## config.mk

```make
export PLATFORM = asap7
export DESIGN_NAME = tdm_burst_sequencer
export DESIGN_NICKNAME = d
export VERILOG_FILES = /design/src/rtl/tdm_burst_sequencer.sv
export SDC_FILE = /design/constraint.sdc
export NUM_CORES = 1
export LEC_CHECK = 0
export ABC_CLOCK_PERIOD_IN_PS = 940
export BUFFER_PORTS_ARGS = -buffer_cell BUFx2_ASAP7_75t_R
export CAP_MARGIN = 20
export CORE_ASPECT_RATIO = 1.25
export CORE_UTILIZATION = 57
export CORNER = WC
export DETAILED_ROUTE_END_ITERATION = 7
export PLACE_DENSITY = 0.79
export REMOVE_ABC_BUFFERS = 1
export SLEW_MARGIN = 20
export SYNTH_ARGS = -nofsm -noshare
export SYNTH_HDL_FRONTEND = slang
export SYNTH_SLANG_ARGS = --single-unit
```

## constraint.sdc

```tcl
# times in ps, capacitances in fF
create_clock -name clk -period 940 [get_ports clk]
set_input_delay 0 -clock clk [delete_from_list [all_inputs] [get_ports clk]]
set_output_delay 0 -clock clk [all_outputs]
set_load 1 [all_outputs]
```

## src/rtl/tdm_burst_sequencer.sv

```systemverilog
// tdm_burst_sequencer
//
// Frame-synchronous scheduler for the TDM stream interface. On every frame
// sync (falling edge of f0_n) each of NCH channels plays out a gated bit-clock
// burst: an enable envelope, count 50%-duty pulses starting at a programmable
// half-tick offset, and an optional single tail pulse after the envelope.
// One clk cycle is one half-bit tick of the c4 clock.
//
// Ports:
//   clk        c4-domain clock, one cycle = one half-tick
//   rst        synchronous active-high reset
//   f0_n       frame sync, active low, synchronous to clk
//   cfg_we     config write strobe (writes the shadow bank of cfg_sel)
//   cfg_sel    channel select for the write
//   cfg_en     channel enable
//   cfg_tail   emit a tail pulse one half-tick after the envelope closes
//   cfg_offset first-pulse offset in half-ticks
//   cfg_count  number of clock pulses
//   clk_en     per-channel enable envelope (registered)
//   clk_out    per-channel gated bit clock (registered)
//   busy       a frame is being played out
//   slip       one-cycle pulse when a frame sync arrives before the frame ended
//   slip_cnt   saturating count of slips
module tdm_burst_sequencer #(
    parameter int NCH      = 4,
    parameter int FRAME_HT = 512,
    parameter int HTW      = 9,
    parameter int CNTW     = 8,
    localparam int SELW    = (NCH > 1) ? $clog2(NCH) : 1
) (
    input  logic            clk,
    input  logic            rst,
    input  logic            f0_n,
    input  logic            cfg_we,
    input  logic [SELW-1:0] cfg_sel,
    input  logic            cfg_en,
    input  logic            cfg_tail,
    input  logic [HTW-1:0]  cfg_offset,
    input  logic [CNTW-1:0] cfg_count,
    output logic [NCH-1:0]  clk_en,
    output logic [NCH-1:0]  clk_out,
    output logic            busy,
    output logic            slip,
    output logic [7:0]      slip_cnt
);

    // One extra bit so offset + 2*count and its tail position never wrap.
    localparam int EW = HTW + 1;
    localparam logic [HTW-1:0] LAST_HT = HTW'(FRAME_HT - 1);

    typedef struct packed {
        logic            en;
        logic            tail;
        logic [HTW-1:0]  offset;
        logic [CNTW-1:0] count;
    } chan_cfg_t;

    typedef enum logic {ARMED, RUN} state_t;

    state_t          state_reg, state_next;
    logic [HTW-1:0]  t_reg, t_next;
    logic            f0_q;
    logic            frame_start;
    logic            slip_next;
    logic            run_next;
    logic [NCH-1:0]  clk_en_next, clk_out_next;
    chan_cfg_t       cfg_new;
    chan_cfg_t       shadow_reg [NCH];
    chan_cfg_t       active_reg [NCH];
    chan_cfg_t       active_next [NCH];

    assign frame_start = f0_q & ~f0_n;
    assign cfg_new     = '{en: cfg_en, tail: cfg_tail, offset: cfg_offset, count: cfg_count};

    // Frame timing FSM. A sync during the last half-tick is a seamless
    // back-to-back frame; any earlier sync while running is a slip.
    always_comb begin
        state_next = state_reg;
        t_next     = t_reg;
        slip_next  = 1'b0;
        case (state_reg)
            ARMED: begin
                if (frame_start) begin
                    state_next = RUN;
                    t_next     = '0;
                end
            end
            RUN: begin
                if (frame_start) begin
                    t_next    = '0;
                    slip_next = (t_reg != LAST_HT);
                end else if (t_reg == LAST_HT) begin
                    state_next = ARMED;
                    t_next     = '0;
                end else begin
                    t_next = t_reg + 1'b1;
                end
            end
            default: begin
                state_next = ARMED;
                t_next     = '0;
            end
        endcase
    end

    assign run_next = (state_next == RUN);

    generate
        for (genvar gi = 0; gi < NCH; gi++) begin : g_chan
            logic           write_hit;
            logic           live;
            logic           pulse_hit;
            logic           tail_hit;
            logic [EW-1:0]  t_ext, off_ext, end_ht;

            assign write_hit = cfg_we && (cfg_sel == SELW'(gi));

            always_ff @(posedge clk) begin
                if (rst)
                    shadow_reg[gi] <= '0;
                else if (write_hit)
                    shadow_reg[gi] <= cfg_new;
            end

            // Active bank only moves at a frame start; a write landing in the
            // same cycle goes straight through so it applies to that frame.
            always_comb begin
                active_next[gi] = active_reg[gi];
                if (frame_start)
                    active_next[gi] = write_hit ? cfg_new : shadow_reg[gi];
            end

            always_ff @(posedge clk) begin
                if (rst)
                    active_reg[gi] <= '0;
                else
                    active_reg[gi] <= active_next[gi];
            end

            // Outputs are evaluated against the upcoming half-tick so that the
            // registered ports line up with frame cycle t.
            assign t_ext   = {1'b0, t_next};
            assign off_ext = {1'b0, active_next[gi].offset};
            assign end_ht  = off_ext + (EW'(active_next[gi].count) << 1);
            assign live    = run_next && active_next[gi].en && (active_next[gi].count != '0);

            // t >= offset here, so the parity of (t - offset) is t[0] ^ offset[0].
            assign pulse_hit = (t_ext >= off_ext) && (t_ext < end_ht) &&
                               (t_ext[0] == off_ext[0]);
            assign tail_hit  = active_next[gi].tail && (t_ext == end_ht + 1'b1);

            assign clk_en_next[gi]  = live && (t_ext <= end_ht);
            assign clk_out_next[gi] = live && (pulse_hit || tail_hit);
        end
    endgenerate

    always_ff @(posedge clk) begin
        if (rst) begin
            state_reg <= ARMED;
            t_reg     <= '0;
            f0_q      <= 1'b1;
            busy      <= 1'b0;
            slip      <= 1'b0;
            slip_cnt  <= '0;
            clk_en    <= '0;
            clk_out   <= '0;
        end else begin
            state_reg <= state_next;
            t_reg     <= t_next;
            f0_q      <= f0_n;
            busy      <= run_next;
            slip      <= slip_next;
            if (slip_next && (slip_cnt != 8'hFF))
                slip_cnt <= slip_cnt + 8'd1;
            clk_en    <= clk_en_next;
            clk_out   <= clk_out_next;
        end
    end

endmodule

```

---- After elaboration in Yosys (flattened, before gate mapping) ----
Memories as Yosys holds them, arrays and structs flattened.
Index checks and enable logic that the tools add are counted.
operators by class
  multiplexer cells ....................... 41
  add/sub/neg operators ................... 10
  $lt $le $gt $ge ......................... 12
  reductions and logical operators ........ 42
  bitwise gates (word level) .............. 11
  equality and inequality tests ........... 14
operators by type and width
  operator                                              count
  2-to-1 mux 19 bit                                     16
  adder 10 x 1 -> 10 bit (second input constant)        4
  adder 9 x 9 -> 10 bit                                 4
  equality test 9 x 10 -> 1 bit                         4
  less-or-equal comparator 9 x 10 -> 1 bit              4
  less-than comparator 9 x 10 -> 1 bit                  4
  greater-or-equal comparator 9 bit                     4
  logical AND 1 bit                                     33
  nonzero test 8 bit                                    4
  2-to-1 mux 9 bit                                      3
  2-to-1 mux 1 bit                                      20
  one-hot mux 9 bit (2 select lines)                    1
  adder 9 x 1 -> 9 bit (second input constant)          1
  equality test 9 bit (second input constant)           1
  inequality test 9 bit (second input constant)         1
  adder 8 x 1 -> 8 bit (second input constant)          1
  inequality test 8 bit (second input constant)         1
  bitwise OR 1 bit                                      8
  equality test 1 bit                                   4
  equality test 2 bit (second input constant)           2
  logical OR 1 bit                                      4
  equality test 2 x 1 -> 1 bit (second input constant)  1
  zero test 2 bit                                       1
  NOT 1 bit                                             2
  other kinds (2)                                       2
storage, ports and cells
  memories ................................ 2
  bits in writable memories ............... 152
  register bits after elaboration ......... 28
memory list
  memory      depth  bits a word  rd ports  clocked after Yosys merged registers in  wr ports  line  source
  active_reg  4      19           4         0                                        4         69    chan_cfg_t active_reg [NCH];
  shadow_reg  4      19           4         0                                        4         68    chan_cfg_t shadow_reg [NCH];

---- Longest topological paths before layout ----
Gate-level depths: netlist (run 1).
  depth after elaboration ................. 10
  mapped depth ............................ 21
  depth with buffers taken out ............ 16

---- Least setup slack after synthesis (run 1) ----
No wires, ideal clock.
  kind .................................... reg-to-reg
  start ................................... register f0_q
  end ..................................... register clk_out[3]
  data arrival time ....................... 987.0 ps
  buffers on the path ..................... 7
  library setup time ...................... 28.7 ps
  slack ................................... -75.8 ps
  data required time ...................... 911.3 ps
  period minus slack after synthesis ...... 1,015.8 ps
  cell stages (with the launch flop) ...... 22
  path through ............................ DFFHQNx1 > BUFx6f > OR2x2 > BUFx6f > BUFx2 > BUFx2 > BUFx3 > BUFx2 > BUFx2 > AND2x2 > AOI21x1 > FAx1 > INVx1 > FAx1 > XNOR2x2 > XNOR2x2 > OR4x1 > NOR3x1 > OA21x2 > OA31x2 > AND5x1 > AO21x1
RTL lines
  item                    line  source
  start, declared         62    logic f0_q;
  start signal, assigned  170   f0_q <= f0_n;
  end signal, assigned    176   clk_out <= clk_out_next;
  end, declared           41    output logic [NCH-1:0] clk_out,

==> summary.txt, run 1 <==
Yosys
  – Synth warnings: 1
  – Post-synthesis cell type count: 48
  – Seq/Total Area, Yosys: 26.4%
  – Mapped cell area: 198 um2
  – Combinational family with the most area after synthesis: simple AND/OR/NAND/NOR gates
  – Top cells by area, synth: DFFHQNx1, XNOR2x2, NOR2x1
  – Simple logic cell fraction of the synthesized area: 30.7%
  – Post-synth ARST share: 0%
  – Share of the synthesized area in the top cell type: 26.4%
  – Synth Register Bits: 180
  – Post-synth top area cell: DFFHQNx1
  – XOR/XNOR Fraction of Synth Area: 8.41%
  – Compound-gate portion of the synthesized area: 24.0%
  – Syn Area/Cell: 0.131 um2
  – Post-Syn Instances: 1519
  – Main synth FF type: DFFHQNx1
  – Post-synthesis adder-cell area fraction: 3.49%

Critical path
  – Worst Path Required: 1065 ps
  – Endpoint class of the critical path: register
  – CP arrival: 1034 ps
  – Crit-path most repeated cell: XNOR2x2
  – Critical path's largest stage delay: 92 ps
  – Reg2reg setup slack: 30 ps
  – Reg2reg start: f0_q
  – CP max FO: 53
  – Crit-path cells: BUFx2, NOR2x2, BUFx5, AND2x2, AO221x1, INVx1, FAx1, MAJx2, OA211x2, OA31x2, XNOR2x2, XNOR2x2, OR4x1, OA221x2, AO31x2
  – R2R depth: 15
  – Critical Path Source: f0_q
  – Worst setup path endpoint: clk_out[1]
  – Worst Path Buf+Inv: 3
  – Stages on the worst setup path: 15
  – RR Endpoint: clk_out[1]
  – Crit path max-delay cell type: BUFx5
  – CP Class: register to register
  – CP Launch Type: register
  – CP top delay family: compound AO/OA/AOI/OAI gates

Detailed routing
  – Drt total wl: 4530 um
  – Vias: 14707
  – DRC: 0
  – ANT nets after route: 0
  – Number of DRC markers in iteration 0: 377
  – DRT M2 WL: 1620 um
  – M4 wire length: 483 um
  – Vias per cell: 8.47
  – M3 Routed Length: 2350 um
  – DR pass1 iterations: 4
  – WL per Instance: 2.61 um

Clocking
  – H-tree levels: 4
  – Clock Pin Slew Worst Setup and Hold Paths: 28 ps
  – Num CTS Buffers: 17
  – CTS tree: built
  – Clock Latency Late Sink: 132 ps
  – Clock Path Buffers: 2
  – CTS sink cnt: 180
  – Cell chosen for the clock root: BUFx4

Floorplanning
  – Die Y-Extent: 22.9 um
  – Width of the die: 18.7 um
  – Site row count: 76
  – Starting density of the core: 58.2%
  – DIE AREA: 427 um2
  – Core area: 341 um2
  – IO Count: 43

Place
  – HPWL after DPL: 3230 um
  – Port Buffer Count: 42
  – RD Place Congestion: 0.609

STA
  – Setup-failing EPs final: 0
  – Slew HR: 27.0%
  – Tcrit/Tclk final: 96.8%
  – Final hold violation count: 0
  – Final Slew Violations: 0
  – Setup tns final: 0 ps
  – Max Clock Skew: 8.66 ps
  – RSZ-0062 raised after global routing: false
  – Minimum clock period: 910 ps
  – Worst-margin pin slew: 234 ps
  – Fmax: 1.10 GHz

Finish
  – Most frequent cells in the layout: DFFHQNx1, BUFx2, NOR2x1
  – Antenna cells: 0
  – Most common cell after layout, fill and taps aside: DFFHQNx1
  – Share of cells above drive strength 1: 44.4%
  – Fin util: 62.2%
  – Area Growth Syn to Fin: 6.98%
  – NumNets Final: 1601

GRT
  – Largest net degree at the start of global routing: 59
  – Global-route wire length before repair: 6910 um
  – GRT Residual Overflow: 0
  – Gr usage total: 12.7%
  – Vias in the first global route: 12943

Worst hold path
  – HP Class: input port to register

Pwr
  – Sequential share of power: 36.0%
  – Pint: 0.371 mW
  – Switch share: 31.1%
  – Worst IR Drop VDD: 1.35 mV
  – NetSw: 0.168 mW
  – Clock power share: 31.6%
  – Power per Cell Area: 2550 nW/um2
  – Leak: 2530 nW
  – Part of the power in combinational logic: 32.4%

Job
  – Max-Cap Viols: 0

Run status
  – Outcome: complete, no violations
per-layer routing:
layer  vias to the layer above  track usage, %  part of all wire, %
M2                        8151            29.7                   36
M5                           0            2.38                  1.9
M6                           0               0                    0
M7                           -               0                    0
M3                         996            27.0                   52
M4                          69            2.55                   11
M1                        5491               -                    -
worst reg2reg max path, stage by stage, from the launching register on:
cell and delay [ps]:
DFFHQNx1 82, BUFx2 40, NOR2x2 43, BUFx5 93
AND2x2 77, AO221x1 61, INVx1 34, FAx1 51
MAJx2 54, OA211x2 45, OA31x2 40, XNOR2x2 65
XNOR2x2 47, OR4x1 77, OA221x2 64, AO31x2 31
how the worst min path moves through the flow:
| stage | to | from | slack (ps) | cells after the start |
|---|---|---|---|---|
| finish | shadow_reg[2][16] | cfg_offset[8] | 5 | 5 |
| CTS | shadow_reg[2][16] | cfg_offset[8] | 2 | 5 |
| global placement | shadow_reg[3][6] | cfg_count[6] | 63 | 3 |
| floorplan | active_reg[1][0] | rst | -9 | 1 |
| global route | shadow_reg[1][16] | cfg_offset[8] | 5 | 5 |
| detailed placement | shadow_reg[3][6] | cfg_count[6] | 64 | 3 |
synthesized netlist by cell type (4+ instances only):
| cell type | instances |
|---|---|
| AO221x1 | 36 |
| OAI22x1 | 5 |
| AO21x1 | 70 |
| OA211x2 | 68 |
| AND5x1 | 6 |
| XOR2x2 | 24 |
| AOI22x1 | 4 |
| DFFHQNx1 | 180 |
| NOR3x1 | 48 |
| AND2x2 | 102 |
| AND4x1 | 54 |
| OA22x2 | 4 |
| XNOR2x2 | 79 |
| AND3x1 | 60 |
| OR4x1 | 24 |
| OA21x2 | 38 |
| AOI21x1 | 14 |
| BUFx3 | 8 |
| OR5x1 | 10 |
| OAI21x1 | 24 |
| OA31x2 | 42 |
| BUFx2 | 133 |
| FAx1 | 5 |
| MAJx2 | 45 |
| AO211x2 | 5 |
| AO22x1 | 7 |
| AOI211x1 | 7 |
| NOR2x1 | 124 |
| AO31x2 | 9 |
| INVx1 | 58 |
| AOI221x1 | 9 |
| OR3x1 | 51 |
| NAND3x1 | 9 |
| OR2x2 | 64 |
| NAND2x1 | 73 |
power groups by stage:
stage	sequential [mW]	combinational, mW	clock [mW]
3_3_place_gp	0.201	0.166	0
3_5_place_dp	0.201	0.168	0
2_1_floorplan	0.201	0.141	0
4_1_cts	0.195	0.173	0.172
5_1_grt	0.196	0.182	0.178
6_report	0.195	0.175	0.172
cell type report:
type	count	area, um2
Clock buffer	25	5.31
Clock inverter	7	1.60
Fill cell	1676	129
Inverter	60	2.68
Multi-Input combinational cell	1133	132
Sequential cell	180	52.5
Tap cell	152	4.43
Timing Repair Buffer	179	13.7
per-stage QoR:
stage	hold slack (ps)	instance area (um2)	total power, mW	cells	setup slack (ps)
3_5_place_dp	64.1	199	0.369	1615	-1.27
3_3_place_gp	63.0	199	0.367	1615	17.4
5_1_grt	4.58	212	0.555	1736	6.85
2_1_floorplan	-8.68	187	0.342	1373	-263
4_1_cts	1.90	212	0.541	1734	4.65
6_report	4.95	212	0.542	1736	30.2
what timing repair did:
item / in CTS / in global routing
setup endpoints to repair: 1 / 6
pin swaps: 0 / 1
endpoints found under the hold margin: 112 / 2
setup buffers: 0 / 1
hold buffers: 87 / 1
cells by family after synthesis:
kind of cell               after synthesis
AOI/OAI and AO/OA                      352
xor gates and xnor gates               104
adders and majority gates               50
buffers and inverters                  206
DFF                                    180
and+or+nand+nor                        627
Power figures use the tool's default switching activity.
==> run 2, diff against run 1 <==
CORE_UTILIZATION = 35   (was 57)
PLACE_DENSITY = not set   (was 0.79)
REMOVE_ABC_BUFFERS = not set   (was 1)
==> summary.txt, run 2 (synthesis gave the netlist of run 1 again) <==
Run status
  – Outcome: complete, no violations

Clocking
  – Cell chosen for the clock root: BUFx8
  – Num CTS Buffers: 17
  – H-tree levels: 4
  – Clock Path Buffers: 2
  – Clock Pin Slew Worst Setup and Hold Paths: 22 ps
  – CTS tree: built
  – Clock Latency Late Sink: 129 ps
  – Setup bufs post-CTS: 0
  – CTS sink cnt: 180

Floorplanning
  – Width of the die: 23.3 um
  – Die Y-Extent: 28.6 um
  – IO Count: 43
  – Starting density of the core: 35.3%
  – DIE AREA: 667 um2
  – Site row count: 98
  – Core area: 562 um2

Pwr
  – Power, Total: 0.581 mW
  – Worst IR Drop VDD: 1.53 mV
  – Power per Cell Area: 2730 nW/um2
  – Leak: 2540 nW

STA
  – Setup tns final: 0 ps
  – Slew HR: 26.3%
  – Setup-failing EPs final: 0
  – Tcrit/Tclk final: 96.7%
  – Minimum clock period: 909 ps
  – Final Slew Violations: 0
  – RSZ-0062 raised after global routing: false
  – Max Clock Skew: 25.5 ps
  – Worst-margin pin slew: 236 ps
  – Post-route setup slack: 31.0 ps
  – Fmax: 1.10 GHz
  – Final hold violation count: 0

Critical path
  – CP arrival: 1012 ps
  – Critical path's largest stage delay: 98 ps
  – CP max FO: 35
  – CP Launch Type: register
  – Crit path max-delay cell type: DFFHQNx1
  – Endpoint class of the critical path: register
  – CP top delay family: simple AND/OR/NAND/NOR gates
  – Worst Path Buf+Inv: 2
  – Crit-path cells: BUFx3, OR2x6, BUFx3, OR4x1, AND3x1, AO22x1, AO221x1, OA211x2, OR4x1, OR4x1, AND3x1, AND3x1, AO32x1
  – CP Class: register to register
  – Worst Path Required: 1043 ps

Finish
  – Antenna cells: 0
  – Finished Layout Cells: 1754
  – Most common cell after layout, fill and taps aside: DFFHQNx1
  – Share of cells above drive strength 1: 43.5%
  – Final Cell Area: 213 um2
  – Area Growth Syn to Fin: 7.44%
  – Most frequent cells in the layout: DFFHQNx1, BUFx2, NOR2x1
  – NumNets Final: 1575

Worst hold path
  – HP Class: input port to register

GRT
  – GRT Residual Overflow: 0
  – Global-route wire length before repair: 7350 um
  – Vias in the first global route: 12659
  – Largest net degree at the start of global routing: 48
  – Gr usage total: 8.91%

Detailed routing
  – Vias per cell: 8.25
  – WL per Instance: 2.84 um
  – Number of DRC markers in iteration 0: 341
  – DRC: 0
  – Drt total wl: 4990 um
  – DR pass1 iterations: 5
  – Vias: 14467
  – ANT nets after route: 0

Yosys
  – Synth Net Count: 1549

Place
  – Inst Count DP: 1662
  – Placed cell areas: 200 um2
  – RD Place Congestion: 0.603
  – Pre-CTS setup slack: 23.3 ps
  – HPWL after DPL: 3650 um
  – Port Buffer Count: 42

Job
  – Max-Cap Viols: 0
run 2: cell types whose count changed in the layout (fill, tap and decap cells not counted), sizes merged:
cell	previous run	this run
INV	63	67
CKINVDC	4	3
BUF	204	175
run 2: path summary, 6_finish.rpt:
kind | startpoint | end | slack, ps | cells after the start
hold / removal | cfg_tail | shadow_reg[3][17] | 2 | 6
hold reg to reg | shadow_reg[2][18] | shadow_reg[2][18] | 96 | 2
setup reg to reg | f0_q | clk_out[2] | 31 | 13
setup / recovery | f0_q | clk_out[2] | 31 | 13
run 2: layer usage:
layer,vias up,track usage [%],wire length [um]
M1,5440,-,-
M2,8310,20.3,1960
M3,649,19.6,2650
M4,68,1.39,297
M5,0,1.59,80
M6,0,0,0
M7,-,0,0
run 2: layout make-up:
type                    count  area (um2)
clock buffers              22        6.62
clock inverters            10        1.76
fillers                  2628         348
inverters                  60        2.68
multi-input cells        1133         132
flip-flops and latches    180        52.5
well taps                 196        5.72
repair buffers            153        11.8
run 2: tightest hold or removal path: stages:
cell and delay [ps]:
BUFx2 23, BUFx2 26, BUFx2 40, NOR2x1 20
AO21x1 27, NOR2x1 15
run 2: where the power goes:
group          internal [mW]  switching (mW)  leakage [nW]
logic                 0.0817          0.0904          1900
registers              0.191         0.00415           479
clock network          0.126          0.0853           166
total                  0.399           0.180          2540
run 2: per-stage QoR:
step                      hold WS [ps]  utilization, %
after floorplan                   25.7               -
after global placement            63.0            35.6
after detailed placement          64.0            35.6
after CTS                        0.278            37.8
after global routing             0.477            38.0
final                             2.22            38.0
run 2: timing repair:
item	in CTS	in global routing
endpoints found under the setup margin	0	2
endpoints found under the hold margin	94	8
hold buffers	52	6
==> run 3, diff against run 2 <==
BUFFER_PORTS_ARGS = not set   (was -buffer_cell BUFx2_ASAP7_75t_R)
DONT_BUFFER_PORTS = 1   (was not set)
PLACE_DENSITY = 0.64   (was not set)
==> summary.txt, run 3 (synthesis gave the netlist of run 1 again) <==
STA
  – RSZ-0062 raised after global routing: false
  – Setup-failing EPs final: 0
  – Fmax: 1.10 GHz
  – Final Slew Violations: 0
  – Worst-margin pin slew: 234 ps
  – Min Hold Slack: -1.93 ps
  – Tcrit/Tclk final: 96.8%
  – Setup tns final: 0 ps
  – Max Clock Skew: 10.1 ps
  – Minimum clock period: 910 ps
  – Slew HR: 27.0%
  – Final hold violation count: 2

Clocking
  – Clock Pin Slew Worst Setup and Hold Paths: 21 ps
  – H-tree levels: 4
  – Clock Latency Late Sink: 118 ps
  – CTS tree: built
  – Num CTS Buffers: 17
  – CTS sink cnt: 180
  – Clock Path Buffers: 2
  – Cell chosen for the clock root: BUFx8

Floorplanning
  – Width of the die: 23.3 um
  – Core area: 562 um2
  – Die Y-Extent: 28.6 um
  – Site row count: 98
  – Starting density of the core: 35.3%
  – IO Count: 43
  – DIE AREA: 667 um2

GRT
  – Vias in the first global route: 13053
  – Global-route wire length before repair: 7660 um
  – Largest net degree at the start of global routing: 102
  – Gr usage total: 9.32%
  – GRT Residual Overflow: 0

Detailed routing
  – DR pass1 iterations: 4
  – M3 Routed Length: 2820 um
  – WL per Instance: 2.98 um
  – M4 wire length: 406 um
  – Vias per cell: 8.46
  – DRC: 0
  – ANT nets after route: 0
  – Number of DRC markers in iteration 0: 377
  – DRT M2 WL: 1890 um
  – Vias: 14888
  – Drt total wl: 5250 um

Finish
  – Area Growth Syn to Fin: 7.90%
  – Most common cell after layout, fill and taps aside: DFFHQNx1
  – Share of cells above drive strength 1: 43.7%
  – Fin util: 38.1%
  – NumNets Final: 1581
  – Antenna cells: 0
  – Final Cell Area: 214 um2
  – Most frequent cells in the layout: DFFHQNx1, BUFx2, NOR2x1

Run status
  – Violated checks: hold timing
  – Outcome: finished, violations left

Critical path
  – R2R depth: 17
  – CP max FO: 27
  – Worst Path Required: 1031 ps
  – Crit path max-delay cell type: DFFHQNx1
  – Critical path's largest stage delay: 100 ps
  – Endpoint class of the critical path: register
  – CP arrival: 1001 ps
  – CP Launch Type: register
  – Crit-path cells: NOR2x2, BUFx6f, AND2x2, AOI221x1, INVx1, FAx1, INVx1, OR3x1, OA211x2, AO21x1, AO32x1, OA211x2, OR4x1, AOI22x1, OR5x1, AND3x1, AO32x1
  – CP Class: register to register

Yosys
  – Synth Net Count: 1549

Pwr
  – Pint: 0.401 mW
  – Worst IR Drop VDD: 1.61 mV
  – Switch share: 30.4%
  – Clock power share: 35.6%
  – Power, Total: 0.580 mW
  – Leak: 2570 nW
  – Part of the power in combinational logic: 30.6%
  – Power per Cell Area: 2710 nW/um2
  – NetSw: 0.177 mW
  – Sequential share of power: 33.8%

Worst hold path
  – Hold depth: 5
  – HP Class: input port to register

Job
  – Max-Cap Viols: 0

Place
  – Port Buffer Count: 0
  – Placed cell areas: 196 um2
  – RD Place Congestion: 0.609
  – HPWL after DPL: 3780 um
[run 3: changes by cell type in the layout (fill, tap and decap cells not counted), sizes merged]
| cell | delta |
|---|---|
| BUF | +7 |
| INV | -1 |
[run 3: power groups by stage]
stage | sequential (mW) | clock (mW) | combinational, mW
6_report | 0.196 | 0.207 | 0.177
5_1_grt | 0.196 | 0.214 | 0.184
4_1_cts | 0.196 | 0.208 | 0.175
3_5_place_dp | 0.201 | 0 | 0.161
3_3_place_gp | 0.201 | 0 | 0.159
2_1_floorplan | 0.201 | 0 | 0.152
[run 3: layout make-up]
class,instances,area (um2)
Fill cell,2522,347
Multi-Input combinational cell,1133,132
Clock buffer,23,6.82
Tap cell,196,5.72
Timing Repair Buffer,159,12.8
Inverter,60,2.67
Clock inverter,9,1.49
Sequential cell,180,52.5
[run 3: metrics by stage]
step	setup slack, ps	cells
final	30.4	1760
after detailed placement	35.0	1610
after CTS	26.9	1752
after global routing	5.58	1760
after global placement	44.8	1610
after floorplan	1.43	1519
[run 3: path summary, 6_finish.rpt]
path	from	end	slack (ps)
worst max-delay path	f0_q	clk_out[2]	30
worst min register to register	shadow_reg[3][18]	shadow_reg[3][18]	96
worst max register to register	f0_q	clk_out[2]	30
worst min-delay path	rst	shadow_reg[3][9]	-2
[run 3: routing by layer]
layer  part of all wire [%]  global-route usage (%)
M7                     0.29                       0
M6                        0                       0
M5                      2.3                    2.32
M4                      7.7                    1.61
M3                       54                    20.7
M2                       36                    20.2
[run 3: timing repair]
action	CTS	global route
setup buffers	0	3
hold buffers	110	3
hold endpoints to repair	162	30
endpoints found under the setup margin	0	2
[run 3: critical path: cells and delay by family, from the launching register on]
kind	cells	cell delay, ps
AO/OA/AOI/OAI	7	306
AND/OR/NAND/NOR	6	279
adder cells (fa/ha/maj)	1	70
flip-flops	1	100
buffers and inverters	3	125
